$ cat src/rtl/barrier_scheduler.sv
// Frame-paced barrier spawner/judge: drives one-hot lane enables, judges hit/pass, keeps score/lives.
// Optional macro BARRIER_DIFFICULTY_RAMP_EN shortens the spawn gap as the score grows.
module barrier_scheduler #(
    parameter int unsigned GAP_FRAMES   = 8,
    parameter int unsigned DWELL_FRAMES = 36,
    parameter int unsigned LIVES        = 3,
    parameter logic [15:0] LFSR_SEED    = 16'hACE1
) (
    input  logic        i_clk,
    input  logic        i_rst,
    input  logic        i_v_sync,
    input  logic        i_start,
    input  logic [1:0]  i_player_lane,
    input  logic [2:0]  i_in_position,
    output logic [2:0]  o_active,
    output logic [15:0] o_score,
    output logic [1:0]  o_lives,
    output logic        o_hit_pulse,
    output logic        o_pass_pulse,
    output logic        o_game_over
);
    typedef enum logic [1:0] {IDLE, SPAWN_WAIT, ACTIVE, GAME_OVER} state_t;

    localparam logic [7:0] GAP_W   = 8'(GAP_FRAMES);
    localparam logic [7:0] DWELL_W = 8'(DWELL_FRAMES);
    localparam logic [1:0] LIVES_W = 2'(LIVES);

    typedef struct packed {
        logic hit;
        logic pass;
    } judge_t;

    state_t      state_q, state_d;
    logic        v_sync_q, tick;
    logic [15:0] lfsr_q, lfsr_d;
    logic        fb;
    logic [7:0]  cnt_q, cnt_d, cnt_inc, gap_eff;
    logic [1:0]  lane_q, lane_d, lane_pick, player;
    logic        judged_q, judged_d;
    logic [15:0] score_d;
    logic [1:0]  lives_d;
    judge_t      judge_d;

    assign tick      = i_v_sync & ~v_sync_q;
    assign fb        = lfsr_q[15] ^ lfsr_q[13] ^ lfsr_q[12] ^ lfsr_q[10];
    assign lane_pick = (lfsr_q[1:0] == 2'd3) ? 2'd1 : lfsr_q[1:0];
    assign player    = (i_player_lane == 2'd3) ? 2'd1 : i_player_lane;
    assign cnt_inc   = cnt_q + 8'd1;

`ifdef BARRIER_DIFFICULTY_RAMP_EN
    // Gap shrinks by one frame per 4 points, floored at 2.
    logic [13:0] ramp_sub;
    assign ramp_sub = o_score[15:2];
    always_comb begin
        if ({2'b00, ramp_sub} + 16'd2 >= 16'(GAP_FRAMES))
            gap_eff = 8'd2;
        else
            gap_eff = GAP_W - ramp_sub[7:0];
    end
`else
    assign gap_eff = GAP_W;
`endif

    always_comb begin
        state_d  = state_q;
        lfsr_d   = lfsr_q;
        cnt_d    = cnt_q;
        lane_d   = lane_q;
        judged_d = judged_q;
        score_d  = o_score;
        lives_d  = o_lives;
        judge_d  = '0;

        if (tick && state_q != GAME_OVER)
            lfsr_d = {lfsr_q[14:0], fb};

        case (state_q)
            IDLE, GAME_OVER: begin
                if (i_start) begin
                    state_d = SPAWN_WAIT;
                    score_d = 16'd0;
                    lives_d = LIVES_W;
                    lfsr_d  = LFSR_SEED;
                    cnt_d   = 8'd0;
                end
            end
            SPAWN_WAIT: begin
                if (tick) begin
                    if (cnt_inc == gap_eff) begin
                        lane_d   = lane_pick;
                        cnt_d    = 8'd0;
                        judged_d = 1'b0;
                        state_d  = ACTIVE;
                    end else begin
                        cnt_d = cnt_inc;
                    end
                end
            end
            ACTIVE: begin
                if (tick) begin
                    if (cnt_inc == DWELL_W) begin
                        cnt_d   = 8'd0;
                        state_d = SPAWN_WAIT;
                    end else begin
                        cnt_d = cnt_inc;
                    end
                end
                // Judgement overrides a same-cycle dwell expiry when it ends the game.
                if (!judged_q && i_in_position[lane_q]) begin
                    judged_d = 1'b1;
                    if (player == lane_q) begin
                        judge_d.hit = 1'b1;
                        lives_d     = o_lives - 2'd1;
                        if (o_lives == 2'd1)
                            state_d = GAME_OVER;
                    end else begin
                        judge_d.pass = 1'b1;
                        if (o_score != 16'hFFFF)
                            score_d = o_score + 16'd1;
                    end
                end
            end
            default: state_d = IDLE;
        endcase
    end

    always_ff @(posedge i_clk or posedge i_rst) begin
        if (i_rst) begin
            state_q      <= IDLE;
            v_sync_q     <= 1'b0;
            lfsr_q       <= LFSR_SEED;
            cnt_q        <= 8'd0;
            lane_q       <= 2'd0;
            judged_q     <= 1'b0;
            o_active     <= 3'b000;
            o_score      <= 16'd0;
            o_lives      <= LIVES_W;
            o_hit_pulse  <= 1'b0;
            o_pass_pulse <= 1'b0;
            o_game_over  <= 1'b0;
        end else begin
            state_q      <= state_d;
            v_sync_q     <= i_v_sync;
            lfsr_q       <= lfsr_d;
            cnt_q        <= cnt_d;
            lane_q       <= lane_d;
            judged_q     <= judged_d;
            o_active     <= (state_d == ACTIVE) ? (3'b001 << lane_d) : 3'b000;
            o_score      <= score_d;
            o_lives      <= lives_d;
            o_hit_pulse  <= judge_d.hit;
            o_pass_pulse <= judge_d.pass;
            o_game_over  <= (state_d == GAME_OVER);
        end
    end
endmodule

$ cat config.mk
export PLATFORM = asap7
export DESIGN_NAME = barrier_scheduler
export DESIGN_NICKNAME = d
export VERILOG_FILES = /design/src/rtl/barrier_scheduler.sv
export SDC_FILE = /design/constraint.sdc
export NUM_CORES = 1
export LEC_CHECK = 0
export BUFFER_PORTS_ARGS = -buffer_cell BUFx2_ASAP7_75t_R
export CAP_MARGIN = 20
export CORE_UTILIZATION = 55
export CORNER = WC
export DETAILED_ROUTE_END_ITERATION = 8
export PLACE_DENSITY = 0.88
export SKIP_CTS_REPAIR_TIMING = 1
export SLEW_MARGIN = 10
export SYNTH_ARGS = -nofsm -noshare
export SYNTH_HDL_FRONTEND = slang
export SYNTH_SLANG_ARGS = --single-unit
export TNS_END_PERCENT = 10
$ cat constraint.sdc
# times in ps, capacitances in fF
create_clock -name i_clk -period 750 [get_ports i_clk]
set_clock_uncertainty 5 [all_clocks]
set_input_delay 37.5 -clock i_clk [delete_from_list [all_inputs] [get_ports i_clk]]
set_output_delay 37.5 -clock i_clk [all_outputs]
set_load 0.5 [all_outputs]
**Yosys cells after proc, flatten, opt, wreduce, memory -nomap -nowiden**

Index checks and enable logic that the tools add are counted.
Widths: inputs -> output; s select.

- Equal/unequal tests: 21
- Bitwise logic cells: 5
- $lt $le $gt $ge: 1
- Reductions and logical operators: 11
- Shifts and indexed selects: 1
- Add/sub/neg operators: 3
- Multiplexer cells: 43

Operators by type and width:

| kind | count |
|---|---|
| $mux 16 | 7 |
| $mux 8 | 5 |
| $mux 2 | 18 |
| $pmux 16 s2 | 1 |
| $pmux 8 s3 | 1 |
| $ne 2x2->1 const B | 9 |
| $add 16x1->16 const B | 1 |
| $ne 16x16->1 const B | 1 |
| $eq 2x2->1 const B | 6 |
| $add 8x1->8 const B | 1 |
| $eq 8x4->1 const B | 1 |
| $eq 8x6->1 const B | 1 |
| $reduce_and 4->1 | 2 |
| $mux 1 | 6 |
| $pmux 2 s3 | 1 |
| $reduce_and 5->1 | 1 |
| $eq 2x1->1 const B | 2 |
| $pmux 2 s2 | 1 |
| $reduce_bool 2->1 | 2 |
| $lt 2x3->1 const B | 1 |
| $mux 3 | 1 |
| $reduce_and 3->1 | 1 |
| $shl 1x2->3 const A | 1 |
| $xor 1x1->1 | 3 |
| 10 further kinds | 11 |

- Output and inout port bits: 24
- Input port bits: 9
- Flip-flop bits (word level): 54

**Longest topological paths before layout**

Gate-level depths: netlist (run 1).

- Word-level depth: 10
- Gate-level depth with buffers: 8

**Worst setup path after synthesis (run 1)**

OpenSTA, ideal clock, no wires.

- Path kind: reg2reg
- From: register o_score[0]
- To: register o_score[12]
- Arrival: 476.2 ps
- Setup slack: 229.6 ps
- Period minus slack after synthesis: 520.4 ps
- Cell stages (with the launch flop): 7
- Buffers on the path: 0
- Cells stage by stage: DFFASRHQNx1 > OR4x1 > OR4x1 > OR3x1 > OR4x1 > OR3x1 > OAI21x1

- Cells in the longest elaborated chain, start to end: 5

RTL lines:

| what | RTL line | text |
|---|---|---|
| start: declaration | 16 | `output logic [15:0] o_score,` |
| start signal: assignment | 149 | `o_score <= score_d;` |
| $add 16x1->16 | 119 | `score_d = o_score + 16'd1;` |
| $mux 16 | 118 | `if (o_score != 16'hFFFF)` |
| $mux 16 | 111 | `if (player == lane_q) begin` |
| $mux 16 | 109 | `if (!judged_q && i_in_position[lane_q]) begin` |
| $pmux 16 s2 | 77 | `case (state_q)` |

Several ways; a longest one is shown, not always the timed one. The select of a mux whose other input is x is not followed.
A chain may end at the register's enable or synchronous reset.

**Worst setup path after layout (run 1)**

- From: register o_score[0]
- To: register o_score[13]

Same word-level chain as after synthesis.

==> flow_metrics.tcl, run 1 <==
set metrics [dict create \
    status "finished clean" \
    wl_m2_um 273 \
    drc_errors 0 \
    root_buffer "BUFx2" \
    swShare_pct 35.0 \
    gp_congestion 0.553 \
    antenna_left 0 \
    yosysSeqAreaShare_pct 45.3 \
    cts_buffer_depth 2 \
    coreArea_um2 80.4 \
    crit_type "reg2reg" \
    fin_util_pct 63.7 \
    std_cell_rows 33 \
    crit_required_ps 808 \
    yosysWarnings 1 \
    total_leakage_power_nw 507 \
    synth-seq-cells 54 \
    nets 421 \
    grt_setup_unrepaired "false" \
    netSwitchingPower_mw 0.0677 \
    synth_area_um2 45.1 \
    ioPinCount 33 \
    power.internal_mw 0.125 \
    tns_ps 0 \
    dieHeight_um 11.1 \
    critPathArrivalTime_ps 618 \
    first_pass_iters 4 \
    drive_above_1_share_pct 22.8 \
    crit_slowest_cell "DFFASRHQNx1" \
    crit_family "simple AND/OR/NAND/NOR gates" \
    pwr-share-seq_pct 52.0 \
    placed_cell_area_um2 50.2 \
    cts_buffers 5 \
    n_antenna_cell 0 \
    slowest_delay_ps 132 \
    via_count 3225 \
    worst-path-buf-inv 0 \
    htreeDepth 2 \
    setup-violations-final 0 \
    path_max_fanout 14 \
    worstSkewPairLatency_ps 87 \
    combPwrFrac_pct 33.5 \
    max_freq_mhz 1780 \
    crit_path_end_kind "register" \
    clock_power_share_pct 14.4 \
    syn_avg_cell_area_um2 0.134 \
    wire_per_inst_um 1.63 \
    synth_cells 336 \
    vdd_drop_max_v 0.00108 \
    critical_path.cell_chain "OR4x1, OR4x1, NOR2x1, OR5x1, AO21x1, AO21x2" \
    cp-start-kind "register" \
    cp_common_cell "OR4x1" \
    clock-sinks 54 \
    dp_hpwl_um 591 \
    dr_wl_m3_um 413 \
    grt_pass1_vias 2922 \
    routed_wl_um 783 \
    cts_tree "done" \
    final_area_um2 51.2 \
    max_cap_viol_count 0 \
    drt_iter0_markers 120 \
    fin_crit_sh_pct 74.7 \
    clkTransAtPathRegs_ps 73 \
    m4_length_um 78 \
    vias_per_cell 6.73 \
    worst_slew_pin_slew_ps 230 \
    grt_pass1_wl_mm 1.31 \
    worstHoldPathType "in2async" \
    dieArea_um2 122 \
    power_density_nw_per_um2 3780 \
    grt_use_total_pct 8.00 \
    fin_crit_ps 560 \
    ys_types 27 \
    maxSlewHeadroom_pct 28.0 \
    portBuffers 32 \
    grt_max_degree 31 \
    power_mw 0.194 \
    grt_overflow_total 0 \
    syn_to_final_growth_pct 13.3 \
    final_hold_viol_count 0 \
    floorplan.initialDensity_pct 56.2 \
    chipWidth_um 11.1 \
    slew_violations 0 \
]
[per-stage QoR]
stage | instances | hold WS, ps | setup WS (ps)
detailed placement | 466 | 46.4 | 205
global route | 479 | 2.42 | 170
finish | 479 | 7.64 | 190
global placement | 466 | 46.9 | 216
CTS | 474 | -63.2 | 193
floorplan | 389 | 13.6 | 230
[cells by family (layout without fill, tap and decap cells)]
kind of cell | after synthesis | in the layout | share of synthesized area (%)
AOI/OAI and AO/OA | 80 | 80 | 18.7
xor gates and xnor gates | 7 | 7 | 2.49
and+or+nand+nor | 122 | 122 | 24.9
other | 1 | 54 | 0.0969
DFF | 54 | 54 | 45.3
buffers and inverters | 72 | 96 | 8.53
[sequential cells by signal, indices dropped and copies added (netlist names), 2 cells and up]
signal / count
cnt_q: 8
lane_q: 2
lfsr_q: 16
o_active: 3
o_lives: 2
o_score: 16
state_q: 2
[cell usage after synthesis]
| cell type | count | area [um^2] |
|---|---|---|
| INVx1 | 48 | 2.10 |
| NOR3x1 | 2 | 0.321 |
| XNOR2x2 | 4 | 0.642 |
| OR5x1 | 4 | 0.467 |
| OR2x2 | 10 | 0.875 |
| AOI21x1 | 8 | 0.933 |
| AOI221x1 | 1 | 0.204 |
| OR4x1 | 15 | 1.53 |
| BUFx2 | 24 | 1.75 |
| XOR2x2 | 3 | 0.481 |
| TIEHIx1 | 1 | 0.0437 |
| AO21x1 | 37 | 3.24 |
| OA211x2 | 12 | 1.40 |
| AO221x1 | 1 | 0.146 |
| AND5x1 | 2 | 0.233 |
| AO21x2 | 1 | 0.102 |
| OA21x2 | 3 | 0.306 |
| DFFASRHQNx1 | 54 | 20.5 |
| AND2x2 | 11 | 0.962 |
| AO32x1 | 6 | 0.700 |
| AO211x2 | 1 | 0.233 |
| AND4x1 | 1 | 0.102 |
| OR3x1 | 18 | 1.57 |
| OAI21x1 | 10 | 1.17 |
| NAND2x1 | 32 | 2.80 |
| AND3x1 | 17 | 1.49 |
| NOR2x1 | 10 | 0.875 |
[power groups by stage]
stage | clock [mW] | sequential, mW | combinational [mW]
after floorplan | 0 | 0.0997 | 0.0620
after global placement | 0 | 0.102 | 0.0629
after detailed placement | 0 | 0.102 | 0.0642
after CTS | 0.0283 | 0.101 | 0.0645
after global routing | 0.0303 | 0.102 | 0.0685
final | 0.0280 | 0.101 | 0.0649
[placed cells by master, fill, tap and decap left out]
cell	count
OR5x1	4
NAND2x1	32
AO21x1	37
AND3x1	17
AOI221x1	1
AO221x1	1
NOR2x1	10
AND2x2	11
OR4x1	15
INVx1	47
OA211x2	12
XNOR2x2	4
OA21x2	3
OR2x2	10
INVx2	1
INVx3	1
AND5x1	2
TIEHIx1	54
AOI21x1	8
AO32x1	6
AO21x2	1
AND4x1	1
DFFASRHQNx1	54
NOR3x1	2
OAI21x1	10
BUFx2	46
BUFx3	1
OR3x1	18
AO211x2	1
XOR2x2	3
[layer usage]
layer	up-vias	global-route usage, %	share of wire [%]
M1	1228	-	-
M2	1760	18.6	35
M3	211	16.8	53
M4	26	1.81	10
M5	0	1.84	2.3
M6	0	0	0
M7	-	0	0
[cell type report]
cell class	count	area, um^2
inverters	48	2.11
tie cells	54	2.36
clock buffers	7	0.510
well taps	66	1.92
repair buffers	40	2.93
fillers	432	29.2
multi-input cells	209	20.8
clock inverters	1	0.0729
flip-flops and latches	54	20.5
[tightest hold or removal path, stage by stage]
cell   delay, ps
BUFx2         23
BUFx2         27
INVx2         75
[final timing paths]
path,slack (ps),startpoint,cells after the start,end
worst max-delay path,190,o_score[0]$_DFFE_PP0P_,6,o_score[13]$_DFFE_PP0P_
worst min-delay path,8,i_rst,3,lfsr_q[9]$_DFF_PP0_
worst max register to register,190,o_score[0]$_DFFE_PP0P_,6,o_score[13]$_DFFE_PP0P_
worst min register to register,85,o_score[15]$_DFFE_PP0P_,1,o_score[15]$_DFFE_PP0P_
max in group asynchronous,534,i_rst,4,o_lives[0]$_DFFE_PP1P_
min in group i_clk,8,i_start,4,state_q[1]$_DFF_PP0_
(Power assumes the default switching activity.)
==> run 2, diff against run 1 <==
==> constraint.sdc (replaced) <==
# times in ps, capacitances in fF
create_clock -name i_clk -period 550 [get_ports i_clk]
set_clock_uncertainty 5 [all_clocks]
set_input_delay 27.5 -clock i_clk [delete_from_list [all_inputs] [get_ports i_clk]]
set_output_delay 27.5 -clock i_clk [all_outputs]
set_load 0.5 [all_outputs]
==> flow_metrics.tcl, run 2 (same netlist as run 1, synthesis figures left out) <==
set metrics [dict create \
    status "finished clean" \
    nets 434 \
    antenna_left 0 \
    grt_use_total_pct 8.37 \
    grt_pass1_wl_mm 1.38 \
    dp_cells 476 \
    tns_ps 0 \
    grt_overflow_total 0 \
    vdd_drop_max_v 0.00172 \
    portBuffers 32 \
    fin_util_pct 64.8 \
    n_antenna_cell 0 \
    fin_crit_ps 534 \
    finalWorstSetupSlack_ps 16.1 \
    dieArea_um2 122 \
    floorplan.initialDensity_pct 56.2 \
    drt_iter0_markers 118 \
    regToRegSetupSlack_ps 16 \
    htreeDepth 2 \
    worst_slew_pin_slew_ps 213 \
    chipWidth_um 11.1 \
    crit_path_end_kind "register" \
    cts_buffer_depth 2 \
    path_max_fanout 14 \
    grt_max_degree 28 \
    layout_commonest_cell "BUFx2" \
    drive_above_1_share_pct 24.9 \
    maxSlewHeadroom_pct 33.5 \
    routed_wl_um 810 \
    power_density_nw_per_um2 5080 \
    crit_type "reg2reg" \
    grt_setup_unrepaired "false" \
    grt_use_m3_pct 17.1 \
    max_cap_viol_count 0 \
    clock-sinks 54 \
    use_m4_pct 1.91 \
    std_cell_rows 33 \
    worstSkewPairLatency_ps 90 \
    cts_tree "done" \
    root_buffer "BUFx2" \
    grt_util_m2_pct 19.7 \
    vias_per_cell 6.68 \
    fin_crit_sh_pct 97.1 \
    syn_to_final_growth_pct 15.3 \
    ioPinCount 33 \
    cp-start-kind "register" \
    setup-violations-final 0 \
    max_freq_mhz 1870 \
    power_mw 0.265 \
    final_cells 491 \
    dp_slack_ps 29.5 \
    reg_top3 "lfsr_q (16), o_score (16), cnt_q (8)" \
    slew_violations 0 \
    grt_pass1_vias 3018 \
    total_leakage_power_nw 525 \
    crit_required_ps 619 \
    worstHoldPathType "in2reg" \
    via_count 3279 \
    clkTransAtPathRegs_ps 76 \
    dieHeight_um 11.1 \
    final_cell_mix "BUFx2, DFFASRHQNx1, TIEHIx1, INVx1, AO21x1" \
    final_hold_viol_count 0 \
    critPathArrivalTime_ps 603 \
    top_usage_layer "M2" \
    cts_buffers 5 \
    gp_congestion 0.558 \
    coreArea_um2 80.4 \
    wire_per_inst_um 1.65 \
    first_pass_iters 4 \
    drc_errors 0 \
    dp_hpwl_um 599 \
]
==> run 2: cell count changes in the layout (fill, tap and decap cells not counted) <==
| cell | change |
|---|---|
| BUFx2 | +12 |
| INVx3 | -1 |
| INVx4 | +1 |
==> run 2: stage by stage <==
step           hold WS (ps)  area (um^2)
2_1_floorplan          3.64         47.5
3_3_place_gp           35.7         50.9
3_5_place_dp           35.8         50.9
4_1_cts               -76.2         51.5
5_1_grt                12.1         52.1
6_report               18.6         52.1
==> run 2: report_power, final <==
| group | switching [mW] | internal [mW] | total [mW] |
|---|---|---|---|
| logic | 0.0406 | 0.0503 | 0.0913 |
| registers | 0.0247 | 0.111 | 0.136 |
| clock network | 0.0278 | 0.00953 | 0.0374 |
| total | 0.0931 | 0.171 | 0.265 |
==> run 2: final timing paths <==
check	startpoint	endpoint	depth (start not counted)
worst max-delay path	o_score[1]$_DFFE_PP0P_	o_score[13]$_DFFE_PP0P_	6
worst min-delay path	i_start	state_q[0]$_DFF_PP0_	4
worst max register to register	o_score[1]$_DFFE_PP0P_	o_score[13]$_DFFE_PP0P_	6
worst min register to register	o_score[5]$_DFFE_PP0P_	o_score[5]$_DFFE_PP0P_	1
max in group asynchronous	i_rst	lfsr_q[14]$_DFF_PP0_	5
min in group asynchronous	i_rst	lfsr_q[9]$_DFF_PP0_	4
==> run 2: final cells by class <==
type                    count  area (um^2)
clock buffers               6        0.437
clock inverters             1       0.0875
fillers                   428         28.3
inverters                  48         2.11
multi-input cells         209         20.8
flip-flops and latches     54         20.5
well taps                  66         1.92
tie cells                  54         2.36
repair buffers             53         3.88
==> run 2: worst max-delay path, cell delays in order, from the launching register on <==
cell and delay [ps]:
DFFASRHQNx1 127, OR4x1 71, OR4x1 89, NOR2x1 86, OR5x1 74, AO21x1 34
AO21x2 32
==> run 2: per-layer routing <==
layer / up-vias / wire length, um
M7: - / 0
M6: 0 / 0
M5: 0 / 21
M4: 29 / 81
M3: 215 / 415
M2: 1782 / 291
M1: 1253 / -
==> run 3, diff against run 2 <==
--- a/config.mk
+++ b/config.mk
@@ -5,12 +5,13 @@
 export SDC_FILE = /design/constraint.sdc
 export NUM_CORES = 1
 export LEC_CHECK = 0
+export ABC_AREA = 1
 export BUFFER_PORTS_ARGS = -buffer_cell BUFx2_ASAP7_75t_R
 export CAP_MARGIN = 20
 export CORE_UTILIZATION = 55
 export CORNER = WC
 export DETAILED_ROUTE_END_ITERATION = 8
-export PLACE_DENSITY = 0.88
+export PLACE_DENSITY = 0.87
 export SKIP_CTS_REPAIR_TIMING = 1
 export SLEW_MARGIN = 10
 export SYNTH_ARGS = -nofsm -noshare
==> flow_metrics.tcl, run 3 <==
set metrics [dict create \
    power_density_nw_per_um2 5270 \
    grt_pass1_wl_mm 1.46 \
    tns_ps 0 \
    std_cell_rows 35 \
    syn_to_final_growth_pct 14.4 \
    worstSkewPairLatency_ps 90 \
    final_cell_mix "INVx1, DFFASRHQNx1, TIEHIx1, BUFx2, OAI21x1" \
    grt_overflow_total 0 \
    crit_required_ps 605 \
    gp_congestion 0.559 \
    synth_common_cells "INVx1, DFFASRHQNx1, OAI21x1" \
    crit_slowest_cell "DFFASRHQNx1" \
    fin_util_pct 65.5 \
    regToRegSetupSlack_ps 22 \
    grt_max_degree 40 \
    wire_per_inst_um 1.56 \
    first_pass_iters 5 \
    setup-violations-final 0 \
    synth_area_leader_cell "DFFASRHQNx1" \
    hold_start "i_in_position[2]" \
    chipWidth_um 11.8 \
    worst_slew_pin_slew_ps 203 \
    yosysSeqAreaShare_pct 38.9 \
    final_hold_viol_count 0 \
    synth.area.top_cells "DFFASRHQNx1, OAI21x1, NAND2x2" \
    layout_commonest_cell "INVx1" \
    n_antenna_cell 0 \
    crit_type "reg2reg" \
    clock-sinks 54 \
    maxSlewHeadroom_pct 36.5 \
    m4_length_um 83 \
    cts_buffers 5 \
    reg_top3 "lfsr_q (16), o_score (16), cnt_q (8)" \
    power_mw 0.317 \
    fin_crit_sh_pct 96.0 \
    clkTransAtPathRegs_ps 79 \
    crit_family "simple AND/OR/NAND/NOR gates" \
    slew_violations 0 \
    routed_wl_um 850 \
    ioPinCount 33 \
    vias_per_cell 6.22 \
    worstReg2RegStart "state_q[0]$_DFF_PP0_" \
    status "finished clean" \
    r2r-end "o_score[12]$_DFFE_PP0P_" \
    dp_hpwl_um 672 \
    max_freq_mhz 1890 \
    syn_avg_cell_area_um2 0.139 \
    drc_errors 0 \
    slowest_delay_ps 133 \
    wl_m2_um 295 \
    yosys.area.top_type_share_pct 38.9 \
    drive_above_1_share_pct 29.0 \
    hold_end "judged_q$_DFFE_PP0P_" \
    coreArea_um2 91.9 \
    dr_wl_m3_um 443 \
    grt_use_total_pct 7.97 \
    nets 484 \
    vdd_drop_max_v 0.00191 \
    cp-start-kind "register" \
    postSynth.asyncResetShare_pct 100 \
    fin_crit_ps 528 \
    yosysWarnings 1 \
    worstHoldPathType "in2reg" \
    grt_setup_unrepaired "false" \
    dieArea_um2 139 \
    grt_pass1_vias 3243 \
    synth_area_um2 52.6 \
    root_buffer "BUFx2" \
    path_max_fanout 16 \
    via_count 3397 \
    cts_tree "done" \
    synth-seq-cells 54 \
    hold_depth 5 \
    floorplan.initialDensity_pct 57.3 \
    htreeDepth 2 \
    cts_buffer_depth 2 \
    antenna_left 0 \
    r2r_cells 9 \
    dieHeight_um 11.8 \
    total_leakage_power_nw 602 \
    synth_ff_type "DFFASRHQNx1" \
    crit_path_end_kind "register" \
    portBuffers 32 \
    critical_path.cell_chain "INVx2, NOR2x2, NOR2x1, NAND2x1, INVx2, NOR2x2, BUFx2, OAI21x1, NAND2x2" \
    synth_cells 378 \
    drt_iter0_markers 75 \
    n_fill_cell 461 \
    worst-path-buf-inv 3 \
    ys_types 33 \
    critPathArrivalTime_ps 583 \
    max_cap_viol_count 0 \
    synth.most_common_cell "INVx1" \
]
-- run 3: cell types whose count changed after synthesis, moves of 10 or more --
cell     delta
NAND2x2    +25
OAI21x1    +23
NOR2x1     +18
BUFx2      -17
OR4x1      -15
AOI21x1    +12
OA211x2    -12
OR3x1      -12
OR2x2      -10
-- run 3: metal layers --
metal | track usage, % | vias up | share of wire (%)
M1 | - | 1326 | -
M2 | 18.0 | 1837 | 35
M3 | 16.8 | 205 | 52
M4 | 2.02 | 29 | 9.8
M5 | 2.03 | 0 | 3.2
M6 | 0 | 0 | 0
M7 | 0 | - | 0
-- run 3: tightest hold or removal path, stage by stage --
cell     delay [ps]
BUFx2            23
AND3x1           25
OAI21x1          26
NOR2x2           19
AO21x1           28
-- run 3: area by class of cell --
class / instances / area [um^2] / share of cell area (%)
multi-input cells: 241 / 27.5 / 45.7
flip-flops and latches: 54 / 20.5 / 34.0
repair buffers: 49 / 3.59 / 5.96
well taps: 70 / 2.04 / 3.39
tie cells: 54 / 2.36 / 3.92
inverters: 70 / 3.40 / 5.64
clock buffers: 7 / 0.773 / 1.28
clock inverters: 1 / 0.0729 / 0.121
-- run 3: per-stage QoR --
step / area [um^2] / instances / hold slack (ps) / setup WS (ps)
after floorplan: 54.9 / 431 / 3.64 / 45.4
after global placement: 58.8 / 531 / 35.7 / 50.7
after detailed placement: 58.8 / 531 / 36.4 / 38.1
after CTS: 59.7 / 539 / -78.2 / 29.8
after global routing: 60.2 / 546 / 9.39 / 3.47
final: 60.2 / 546 / 13.8 / 22.1
-- run 3: cells by family (layout without fill, tap and decap cells) --
logic type             Yosys count  in the layout  share of synthesized area [%]
AND/OR/NAND/NOR                133            133                           29.0
AO/OA/AOI/OAI                  100            100                           20.8
buffers and inverters           82            127                           8.76
flip-flops                      54             54                           38.9
XOR/XNOR                         8              8                           2.47
other                            1             54                         0.0831
-- run 3: how the worst max path moves through the flow --
stage                                 from                      end  slack (ps)  cells past startpoint
floorplan           o_score[1]$_DFFE_PP0P_  o_score[12]$_DFFE_PP0P_          45                      9
global placement      state_q[0]$_DFF_PP0_  o_score[12]$_DFFE_PP0P_          51                      9
detailed placement  o_score[0]$_DFFE_PP0P_  o_score[14]$_DFFE_PP0P_          38                      9
CTS                   state_q[0]$_DFF_PP0_  o_score[15]$_DFFE_PP0P_          30                      9
global route          state_q[1]$_DFF_PP0_  o_score[15]$_DFFE_PP0P_           3                      9
finish                state_q[0]$_DFF_PP0_  o_score[12]$_DFFE_PP0P_          22                      9
-- run 3: report_power, final --
group | leakage, nW | internal, mW | switching, mW
logic | 471 | 0.0600 | 0.0755
clock network | 14.3 | 0.0201 | 0.0287
registers | 116 | 0.108 | 0.0246
